File: src/rtl/wdomain_rptr_decoder.sv
// Write-clock-domain receiver for the async FIFO read pointer.
// Synchronizes the Gray read pointer into wclk, decodes it to binary and
// derives the registered fill level, full/almost_full and sticky error flags.
module wdomain_rptr_decoder #(
  parameter int PTR_WIDTH   = 4,
  parameter int SYNC_STAGES = 2,
  parameter int AF_THRESH   = 6
) (
  input  logic                 wclk,
  input  logic                 wrst_n,
  input  logic [PTR_WIDTH-1:0] g_rptr,
  input  logic [PTR_WIDTH-1:0] b_wptr,
  input  logic                 w_en,
  input  logic                 clr_err,
  output logic [PTR_WIDTH-1:0] g_rptr_sync,
  output logic [PTR_WIDTH-1:0] b_rptr_sync,
  output logic [PTR_WIDTH-1:0] wr_level,
  output logic                 full,
  output logic                 almost_full,
  output logic                 overflow_err,
  output logic                 gray_err
);

  localparam int                   DEPTH   = 2 ** (PTR_WIDTH - 1);
  localparam logic [PTR_WIDTH-1:0] DEPTH_V = PTR_WIDTH'(DEPTH);
  localparam logic [PTR_WIDTH-1:0] AF_V    = PTR_WIDTH'(AF_THRESH);

  logic [PTR_WIDTH-1:0] sync_q [SYNC_STAGES];
  logic [PTR_WIDTH-1:0] g_sync;
  logic [PTR_WIDTH-1:0] prev_q;
  logic [PTR_WIDTH-1:0] b_dec_d, b_rptr_q;
  logic [PTR_WIDTH-1:0] raw_level, level_d, level_q;
  logic [PTR_WIDTH-1:0] g_diff;
  logic                 level_over, gray_jump;
  logic                 full_d, full_q, af_d, af_q;
  logic                 oflow_d, oflow_q, gerr_d, gerr_q;

  assign g_sync = sync_q[SYNC_STAGES-1];

  // Plain flop chain bringing the asynchronous Gray pointer into wclk
  always_ff @(posedge wclk or negedge wrst_n) begin
    if (!wrst_n) begin
      for (int unsigned i = 0; i < SYNC_STAGES; i++) sync_q[i] <= '0;
    end else begin
      sync_q[0] <= g_rptr;
      for (int unsigned i = 1; i < SYNC_STAGES; i++) sync_q[i] <= sync_q[i-1];
    end
  end

  // Gray to binary: each binary bit is the XOR of all Gray bits at or above it
  always_comb begin
    b_dec_d = '0;
    for (int unsigned i = 0; i < PTR_WIDTH; i++) b_dec_d[i] = ^(g_sync >> i);
  end

  // Level, flag and sticky-error next-state; a level above DEPTH is treated
  // as a corrupted pointer: saturate, report full and flag a Gray error
  always_comb begin
    raw_level  = b_wptr - b_rptr_q;
    level_over = raw_level > DEPTH_V;
    level_d    = level_over ? DEPTH_V : raw_level;
    full_d     = (level_d == DEPTH_V);
    af_d       = (level_d >= AF_V);
    g_diff     = g_sync ^ prev_q;
    gray_jump  = |(g_diff & (g_diff - PTR_WIDTH'(1)));
    oflow_d    = oflow_q;
    if (w_en && full_q)  oflow_d = 1'b1;
    else if (clr_err)    oflow_d = 1'b0;
    gerr_d     = gerr_q;
    if (gray_jump || level_over) gerr_d = 1'b1;
    else if (clr_err)            gerr_d = 1'b0;
  end

  // Status registers, all cleared by the asynchronous reset
  always_ff @(posedge wclk or negedge wrst_n) begin
    if (!wrst_n) begin
      prev_q   <= '0;
      b_rptr_q <= '0;
      level_q  <= '0;
      full_q   <= 1'b0;
      af_q     <= 1'b0;
      oflow_q  <= 1'b0;
      gerr_q   <= 1'b0;
    end else begin
      prev_q   <= g_sync;
      b_rptr_q <= b_dec_d;
      level_q  <= level_d;
      full_q   <= full_d;
      af_q     <= af_d;
      oflow_q  <= oflow_d;
      gerr_q   <= gerr_d;
    end
  end

  assign g_rptr_sync  = g_sync;
  assign b_rptr_sync  = b_rptr_q;
  assign wr_level     = level_q;
  assign full         = full_q;
  assign almost_full  = af_q;
  assign overflow_err = oflow_q;
  assign gray_err     = gerr_q;

endmodule

File: config.mk
export PLATFORM = ihp-sg13g2
export DESIGN_NAME = wdomain_rptr_decoder
export DESIGN_NICKNAME = d
export VERILOG_FILES = /design/src/rtl/wdomain_rptr_decoder.sv
export SDC_FILE = /design/constraint.sdc
export NUM_CORES = 1
export LEC_CHECK = 0
export BUFFER_PORTS_ARGS = -buffer_cell sg13g2_buf_2
export CAP_MARGIN = 40
export CORE_AREA = 18 18 81 84
export DETAILED_ROUTE_END_ITERATION = 6
export DIE_AREA = 0 0 99 102
export MAX_ROUTING_LAYER = Metal4
export PLACE_DENSITY = 0.81
export SLEW_MARGIN = 20
export SYNTH_ARGS = -nofsm -noshare
export SYNTH_HDL_FRONTEND = slang
export SYNTH_SLANG_ARGS = --single-unit
File: constraint.sdc
create_clock -name wclk -period 1.87 [get_ports wclk]
set_input_delay 0.0935 -clock wclk [delete_from_list [all_inputs] [get_ports wclk]]
set_output_delay 0.0935 -clock wclk [all_outputs]
set_load 0.02 [all_outputs]
==> impl_results.md, run 1 <==
- FILL cells: 218
- Synth cell types: 22
- Placement Setup Slack: 0.909 ns
- # nets final: 128
- Worst Tran Pin Value: 0.345 ns
- Share of cells above drive strength 1: 30.2%
- Average wire per standard cell: 24.1 microns
- Tap cells: 0
- Post-CTS setup buffer count: 0
- First-pass GRT wire length: 4.63 mm
- Routed Antenna Nets: 0
- IO buf count: 27
- Final WL: 2.79 mm
- Final setup violation count: 0
- Dpl hpwl: 2.19 mm
- Synth Area per Inst: 20.8 sq um
- Worst Reg2Reg Path Length in Cells: 5
- RSZ-0062 raised after global routing: no
- Hold Crit Start: w_en
- Starting Density: 42.6%
- GRT Max-Usage Layer: Metal2
- Synthesis Warnings: 1
- Antenna Cells: 0
- Commonest non-fill, non-tap cells in the layout: buf_2 (32), dfrbpq_1 (22), o21ai_1 (7), xor2_1 (7), xnor2_1 (6)
- Vias per cell: 5.76
- GR Util Metal4: 0.611%
- Vert. Die Dim: 102 microns
- CTS tree: done
- Setup ws final: 0.891 ns
- Reg2reg start: b_rptr_sync[1]
- Clock buffer depth: 2
- Total Power: 1.03 mW
- Setup_tns: 0 ns
- Crit path DAT: 1.05 ns
- Setup CP Type: flip-flop to flip-flop
- Hold depth: 3
- Minimum clock period: 0.979 ns
- CP max FO: 6
- Die W: 99 microns
- GR Layer Usage Metal2: 11.6%
- Total CTS buffers: 5
- Critical Path End Type: flip-flop
- Vias: 668
- Worst Skew: 0.00856 ns
- Mapped Nets: 94
- Io pins: 28
- Core Region: 4010 sq um
- Max-Cap Viols: 0
- Seq/Total Area, Yosys: 63.1%
- Final hold viol count: 0
- End of the worst register-to-register path: wr_level[0]
- Clock root cell: buf_2
- Cell Area, Placed: 1920 sq um
- Worst skew pair latency: 0.20 ns
- Area occupied by multi-input gates: 566 sq um
- GR Overflow Total: 0
- GRT Overall Usage: 6.11%
- Status: finished clean
- Non-filler cells, final: 116
- Vias in the first global route: 691
- Startpoint Class: flip-flop
- Final period util: 52.3%
- Commonest non-fill, non-tap cell in the layout: buf_2
- Global Route Metal3 Usage: 6.09%
- Die area: 10100 sq um
- Largest net degree at the start of global routing: 9
- Max-fanout violation count: 0
- Post-Synthesis Cell Area: 1710 sq um
- Placed Cells: 105
- Slew Limit Fails: 0
- Initial drt markers: 46
- Min-delay worst type: input pin to flip-flop
- Maximum VDD drop: 4.91 mV
- Final instance area: 2040 sq um
- Initial antenna violation count: 0
- Seq cells post-synth: 22
- Core Rows: 17
- Routability congestion estimate: 0.618
- Critical path required time: 1.94 ns
- CTS H-Tree Depth: 2
- Post-synth top area share: 63.1%
- Post-synth top area cell: dfrbpq_1
- Worst slew margin: 86.3%
- Worst reg-to-reg setup slack: 0.89 ns
- Syn Inst Count: 82
- Hold EP: overflow_err
- FF/Latch Area: 1080 sq um
- 1st-pass router iterations: 4
- Pwr Density: 505 nW/um^2
- Synth top area cells: dfrbpq_1 (63%), xor2_1 (6.0%), xnor2_1 (5.1%), o21ai_1 (3.7%), a21oi_1 (2.7%)
- Remaining DRCs: 0
- Worst-path clk slew: 0.07 ns
- Max Freq: 1020 MHz
- Sink Count: 22
- P&R area growth vs syn: 19.7%
- Static Leak: 137 nW
-- cell usage after synthesis --
master    number
a21oi_2        1
nor3_1         1
mux2_1         1
nor2b_2        2
nand3_1        4
inv_1          2
a221oi_1       2
nand2_1        2
or2_1          1
xor2_1         7
a22oi_1        2
dfrbpq_1      22
a21oi_1        5
buf_1          6
nand4_1        1
nor2b_1        1
xnor2_1        6
nor2_1         3
nand2b_1       4
buf_2          1
nand3b_1       1
o21ai_1        7
-- cells by family after synthesis --
logic type	share of synthesized area, %
compound gates	10.2
xor+xnor	11.1
mux	1.06
buf+inv	3.72
simple gates	10.8
flops	63.1
-- critical path, cell delays in order, from the launching register on --
cell      delay (ns)
dfrbpq_1        0.25
nor2b_2         0.16
a21oi_2         0.06
o21ai_1         0.15
xnor2_1         0.13
a21oi_1         0.10
-- metal layers --
metal / vias up / routed length, microns
Metal3: 20 / 1130
Metal5: - / 0
Metal1: 359 / -
Metal4: 0 / 141
Metal2: 289 / 1510
-- registers in the layout, indices dropped and copies added, names as in the netlist --
signal and count:
almost_full 1, full 1, gray_err 1, prev_q 3, wr_level 3, sync_q 4
b_rptr_sync 4, g_rptr_sync 4, overflow_err 1
-- worst max-delay path by stage --
stage	cells after the start	from	end
6_report	5	b_rptr_sync[1]	wr_level[0]
5_1_grt	4	b_rptr_sync[3]	wr_level[2]
4_1_cts	5	b_rptr_sync[1]	wr_level[0]
3_5_place_dp	5	b_rptr_sync[1]	wr_level[0]
3_3_place_gp	4	b_rptr_sync[3]	almost_full
2_1_floorplan	5	b_rptr_sync[0]	wr_level[1]
-- final cells by class --
cell class | instances | share of cell area (%)
Clock buffer | 5 | 2.22
Timing Repair Buffer | 34 | 16.3
Inverter | 2 | 0.533
Sequential cell | 22 | 52.8
Multi-Input combinational cell | 51 | 27.7
Clock inverter | 2 | 0.533
-- per-stage QoR --
step                hold WS [ns]  util (%)
CTS                       0.0749      51.0
detailed placement         0.185      47.9
global route              0.0606      51.0
global placement           0.185      47.9
finish                    0.0815      51.0
floorplan                  0.126         -
-- where the power goes --
group | switching (mW) | internal, mW
combinational | 0.0962 | 0.0791
sequential | 0.0190 | 0.685
clock | 0.0949 | 0.0566
-- timing repair --
item	4_1_cts	5_1_grt
endpoints found under the hold margin	4	0
hold buffers	4	0
gates resized for setup	0	0
setup endpoints to repair	0	0
(Power assumes the default switching activity.)
==> run 2: changes to the inputs <==
clock period = 1 ns   (was 1.87 ns; I/O delays follow)
==> impl_results.md, run 2 (same netlist as run 1, synthesis figures left out) <==
- Largest net degree at the start of global routing: 9 (unchanged)
- Maximum VDD drop: 4.94 mV (was 4.91 mV)
- Startpoint Class: flip-flop (unchanged)
- Worst Tran Pin Value: 0.229 ns (was 0.345 ns)
- GR Layer Usage Metal2: 12.3% (was 11.6%)
- Setup_tns: 0 ns (unchanged)
- Hold Crit Start: w_en (unchanged)
- GRT Overall Usage: 6.15% (was 6.11%)
- Routability congestion estimate: 0.618 (unchanged)
- IO buf count: 27 (unchanged)
- Static Leak: 131 nW (was 137 nW)
- Vias in the first global route: 720 (was 691)
- Core Rows: 17 (unchanged)
- # nets final: 133 (was 128)
- First-pass GRT wire length: 4.69 mm (was 4.63 mm)
- Status: finished clean (unchanged)
- Total CTS buffers: 5 (unchanged)
- Non-filler cells, final: 121 (was 116)
- CP max FO: 4 (was 6)
- FF/Latch Area: 1080 sq um (about the same)
- CTS tree: done (unchanged)
- Die W: 99 microns (unchanged)
- Hold depth: 3 (unchanged)
- Vias: 697 (was 668)
- Placement Setup Slack: 0.0401 ns (was 0.909 ns)
- Total Power: 1.97 mW (was 1.03 mW)
- Critical Path End Type: flip-flop (unchanged)
- GRT Max-Usage Layer: Metal2 (unchanged)
- Antenna Cells: 0 (unchanged)
- Worst Path Buf+Inv: 0 (unchanged)
- Cell Area, Placed: 1940 sq um (was 1920 sq um)
- Worst reg-to-reg setup slack: 0.05 ns (was 0.89 ns)
- Vert. Die Dim: 102 microns (unchanged)
- Minimum clock period: 0.951 ns (was 0.979 ns)
- Vias per cell: 5.76 (about the same)
- Placed Cells: 107 (was 105)
- Final hold viol count: 0 (unchanged)
- Max-fanout violation count: 0 (unchanged)
- Commonest non-fill, non-tap cell in the layout: buf_2 (unchanged)
- Die area: 10100 sq um (unchanged)
- Sink Count: 22 (unchanged)
- Final WL: 2.96 mm (was 2.79 mm)
- Pwr Density: 941 nW/um^2 (was 505 nW/um^2)
- Delay-heaviest family, CP: compound AO/OA/AOI/OAI gates (unchanged)
- Min-delay worst type: input pin to flip-flop (unchanged)
- Share of cells above drive strength 1: 32.2% (was 30.2%)
- Crit-path cells: nor2b_2, a21oi_2, o21ai_1, xnor2_1, a21oi_1 (unchanged)
- Routed Antenna Nets: 0 (unchanged)
- Clock buffer depth: 2 (unchanged)
- Initial drt markers: 35 (was 46)
- Worst Skew: 0.0117 ns (was 0.00856 ns)
- 1st-pass router iterations: 4 (unchanged)
- GR Util Metal4: 0% (was 0.611%)
- Final instance area: 2090 sq um (was 2040 sq um)
- Crit path DAT: 1.03 ns (was 1.05 ns)
- Core Region: 4010 sq um (unchanged)
- Worst Reg2Reg Path Length in Cells: 5 (unchanged)
- Starting Density: 42.6% (unchanged)
- Max-Cap Viols: 0 (unchanged)
- Worst skew pair latency: 0.21 ns (was 0.20 ns)
- Clock root cell: buf_2 (unchanged)
- P&R area growth vs syn: 22.4% (was 19.7%)
- End of the worst register-to-register path: wr_level[0] (unchanged)
- Global Route Metal3 Usage: 6.13% (was 6.09%)
- Final period util: 95.1% (was 52.3%)
- CTS H-Tree Depth: 2 (unchanged)
- Average wire per standard cell: 24.4 microns (was 24.1 microns)
- Final setup violation count: 0 (unchanged)
- Dpl hpwl: 2.27 mm (was 2.19 mm)
- Critical Path Slowest Stage Cell: dfrbpq_2 (was dfrbpq_1)
- Worst-path clk slew: 0.07 ns (about the same)
- Remaining DRCs: 0 (unchanged)
- Hold EP: overflow_err (unchanged)
- Io pins: 28 (unchanged)
- Area occupied by multi-input gates: 572 sq um (was 566 sq um)
- Critical path required time: 1.08 ns (was 1.94 ns)
- Commonest non-fill, non-tap cells in the layout: buf_2 (33), dfrbpq_1 (20), o21ai_1 (7), xor2_1 (7), buf_1 (7) (was buf_2 (32), dfrbpq_1 (22), o21ai_1 (7), xor2_1 (7), xnor2_1 (6))
- Max incr delay on CP: 0.21 ns (was 0.25 ns)
- Initial antenna violation count: 0 (unchanged)
- Hold_ws: 0.0247 ns (was 0.0815 ns)
- Setup CP Type: flip-flop to flip-flop (unchanged)
- Slew Limit Fails: 0 (unchanged)
- Tap cells: 0 (unchanged)
- Worst slew margin: 90.9% (was 86.3%)
- Setup ws final: 0.0493 ns (was 0.891 ns)
- GR Overflow Total: 0 (unchanged)
- Reg2reg start: b_rptr_sync[0] (was b_rptr_sync[1])
- FILL cells: 234 (was 218)
- Final core utilization: 52.1% (was 51.0%)
- Max Freq: 1050 MHz (was 1020 MHz)
run 2: area by class of cell:
cell class                      count  share of cell area [%]
Sequential cell                    22                    51.7
Multi-Input combinational cell     51                    27.3
Clock buffer                        5                    2.17
Inverter                            2                   0.521
Clock inverter                      2                   0.521
Timing Repair Buffer               39                    17.7
run 2: timing repair:
item	4_1_cts	5_1_grt
setup buffers	0	3
endpoints found under the hold margin	4	0
gates resized for setup	0	4
endpoints found under the setup margin	0	6
hold buffers	4	0
run 2: power breakdown:
part / internal [mW] / switching (mW) / total (mW)
Combinational: 0.159 / 0.189 / 0.348
Sequential: 1.28 / 0.0363 / 1.32
Clock: 0.106 / 0.192 / 0.299
Total: 1.55 / 0.418 / 1.97
run 2: worst max-delay path by stage:
| stage | depth (start not counted) | slack (ns) | from | endpoint |
|---|---|---|---|---|
| after global placement | 5 | 0.1 | b_rptr_sync[1] | gray_err |
| after CTS | 5 | 0.03 | b_rptr_sync[1] | wr_level[0] |
| after floorplan | 5 | 0.1 | b_rptr_sync[0] | wr_level[1] |
| after global routing | 5 | -0.03 | b_rptr_sync[0] | wr_level[0] |
| final | 5 | 0.05 | b_rptr_sync[0] | wr_level[0] |
| after detailed placement | 5 | 0.04 | b_rptr_sync[1] | gray_err |
run 2: worst register-to-register path, stage delays in order, from the launching register on:
cell,delay (ns)
dfrbpq_2,0.21
nor2b_2,0.12
a21oi_2,0.09
o21ai_1,0.18
xnor2_1,0.15
a21oi_1,0.08
run 2: layer usage:
metal / share of wire (%) / wire length (microns)
Metal5: 0 / 0
Metal2: 55 / 1620
Metal4: 3.7 / 110
Metal3: 41 / 1220
==> run 3: changes to the inputs <==
clock period = 1.1 ns   (was 1 ns; I/O delays follow)
==> impl_results.md, run 3 (same netlist as run 1, synthesis figures left out) <==
- Status: finished clean (unchanged)
- Sink Count: 22 (unchanged)
- Total CTS buffers: 5 (unchanged)
- Startpoint Class: flip-flop (unchanged)
- Vias per cell: 5.57 (was 5.76)
- Worst Skew: 0.00445 ns (was 0.0117 ns)
- Io pins: 28 (unchanged)
- Critical Path End Type: flip-flop (unchanged)
- RSZ-0062 raised after global routing: no
- Final WL: 2.85 mm (was 2.96 mm)
- Max-Cap Viols: 0 (unchanged)
- Critical path required time: 1.17 ns (was 1.08 ns)
- CP max FO: 6 (was 4)
- Placed Cells: 105 (was 107)
- Setup ws final: 0.136 ns (was 0.0493 ns)
- Initial drt markers: 87 (was 35)
- Area occupied by multi-input gates: 566 sq um (was 572 sq um)
- Setup CP Type: flip-flop to flip-flop (unchanged)
- 1st-pass router iterations: 2 (was 4)
- CTS tree: done (unchanged)
- GR Overflow Total: 0 (unchanged)
- Worst Reg2Reg Path Length in Cells: 5 (unchanged)
- Reg2reg start: b_rptr_sync[1] (was b_rptr_sync[0])
- Worst skew pair latency: 0.19 ns (was 0.21 ns)
- Placement Setup Slack: 0.104 ns (was 0.0401 ns)
- Static Leak: 132 nW (was 131 nW)
- First-pass GRT wire length: 4.58 mm (was 4.69 mm)
- Vert. Die Dim: 102 microns (unchanged)
- Worst Setup SP: b_rptr_sync[1] (was b_rptr_sync[0])
- Share of cells above drive strength 1: 30.0% (was 32.2%)
- Setup_tns: 0 ns (unchanged)
- Worst reg-to-reg setup slack: 0.14 ns (was 0.05 ns)
- Initial antenna violation count: 0 (unchanged)
- GRT Overall Usage: 5.87% (was 6.15%)
- Worst-path clk slew: 0.06 ns (was 0.07 ns)
- Commonest non-fill, non-tap cells in the layout: buf_2 (33), dfrbpq_1 (22), o21ai_1 (7), xor2_1 (7) (was buf_2 (33), dfrbpq_1 (20), o21ai_1 (7), xor2_1 (7), buf_1 (7))
- Average wire per standard cell: 23.8 microns (was 24.4 microns)
- Tap cells: 0 (unchanged)
- Slew Limit Fails: 0 (unchanged)
- Worst slew margin: 91.0% (was 90.9%)
- Crit path DAT: 1.04 ns (was 1.03 ns)
- FF/Latch Area: 1080 sq um (about the same)
- Final period util: 87.6% (was 95.1%)
- Die W: 99 microns (unchanged)
- Non-filler cells, final: 120 (was 121)
- Max-fanout violation count: 0 (unchanged)
- Vias in the first global route: 709 (was 720)
- Final setup violation count: 0 (unchanged)
- CP Capture Point: gray_err (was wr_level[0])
- Routability congestion estimate: 0.618 (about the same)
- Max Freq: 1040 MHz (was 1050 MHz)
- Pwr Density: 851 nW/um^2 (was 941 nW/um^2)
- Max incr delay on CP: 0.24 ns (was 0.21 ns)
- Remaining DRCs: 0 (unchanged)
- Crit-path cells: nand2b_1, a21oi_2, o21ai_1, a22oi_1, nand4_1 (was nor2b_2, a21oi_2, o21ai_1, xnor2_1, a21oi_1)
- FILL cells: 230 (was 234)
- Core Rows: 17 (unchanged)
- End of the worst register-to-register path: gray_err (was wr_level[0])
- Starting Density: 42.6% (unchanged)
- # nets final: 132 (was 133)
- Core Region: 4010 sq um (unchanged)
- Maximum VDD drop: 4.43 mV (was 4.94 mV)
- Antenna Cells: 0 (unchanged)
- Largest net degree at the start of global routing: 9 (unchanged)
- Final hold viol count: 0 (unchanged)
- Worst Tran Pin Value: 0.226 ns (was 0.229 ns)
- Commonest non-fill, non-tap cell in the layout: buf_2 (unchanged)
- Clock root cell: buf_2 (unchanged)
- Die area: 10100 sq um (unchanged)
- Min-delay worst type: input pin to flip-flop (unchanged)
- Critical Path Slowest Stage Cell: dfrbpq_1 (was dfrbpq_2)
- IO buf count: 27 (unchanged)
- P&R area growth vs syn: 21.5% (was 22.4%)
- Clock buffer depth: 2 (unchanged)
- Minimum clock period: 0.964 ns (was 0.951 ns)
- CTS H-Tree Depth: 2 (unchanged)
- Vias: 668 (was 697)
- Routed Antenna Nets: 0 (unchanged)
run 3: cell types whose count changed in the layout (fill, tap and decap cells not counted):
cell / delta
dfrbpq_1: +2
nand2b_1: +1
dfrbpq_2: -2
nand2b_2: -1
buf_1: -1
run 3: area by class of cell:
class                   count  area share, %
flip-flops and latches     22           52.0
clock inverters             2          0.525
clock buffers               5           2.19
multi-input cells          51           27.3
repair buffers             38           17.5
inverters                   2          0.525
run 3: worst max-delay path, delay by kind of cell, from the launching register on:
kind	cells	cell delay, ns
AOI/OAI and AO/OA	3	0.35
DFF	1	0.24
and+or+nand+nor	2	0.25
run 3: where the power goes:
group	switching [mW]	internal, mW	total [mW]
Combinational	0.167	0.139	0.306
Clock	0.162	0.0962	0.259
Sequential	0.0344	1.16	1.20
run 3: timing repair:
action,4_1_cts,5_1_grt
hold endpoints to repair,4,0
setup buffers,0,4
resized for setup,0,0
setup endpoints to repair,0,3
hold buffers,4,0
run 3: through the flow:
| stage | hold slack (ns) | area, sq um | utilization (%) | total power [mW] |
|---|---|---|---|---|
| after global routing | 0.0448 | 2070 | 51.7 | 1.85 |
| after CTS | 0.0432 | 2040 | 51.0 | 1.77 |
| after floorplan | 0.0872 | 1710 | - | 1.39 |
| after global placement | 0.147 | 1920 | 47.9 | 1.50 |
| final | 0.0496 | 2070 | 51.7 | 1.76 |
| after detailed placement | 0.147 | 1920 | 47.9 | 1.51 |
run 3: worst min path at each step:
stage	start	end	slack (ns)	cells after the start
after global routing	w_en	overflow_err	0.04	3
final	w_en	overflow_err	0.05	3
after detailed placement	g_rptr[2]	sync_q[6]	0.15	1
after global placement	g_rptr[0]	sync_q[4]	0.15	1
after CTS	w_en	overflow_err	0.04	3
after floorplan	g_rptr[0]	sync_q[4]	0.09	0
run 3: metal layers:
| layer | track usage, % | routed length (microns) | up-vias |
|---|---|---|---|
| Metal1 | - | - | 365 |
| Metal2 | 11.4 | 1640 | 286 |
| Metal3 | 5.98 | 1130 | 17 |
| Metal4 | 0.188 | 85 | 0 |
| Metal5 | - | 0 | - |
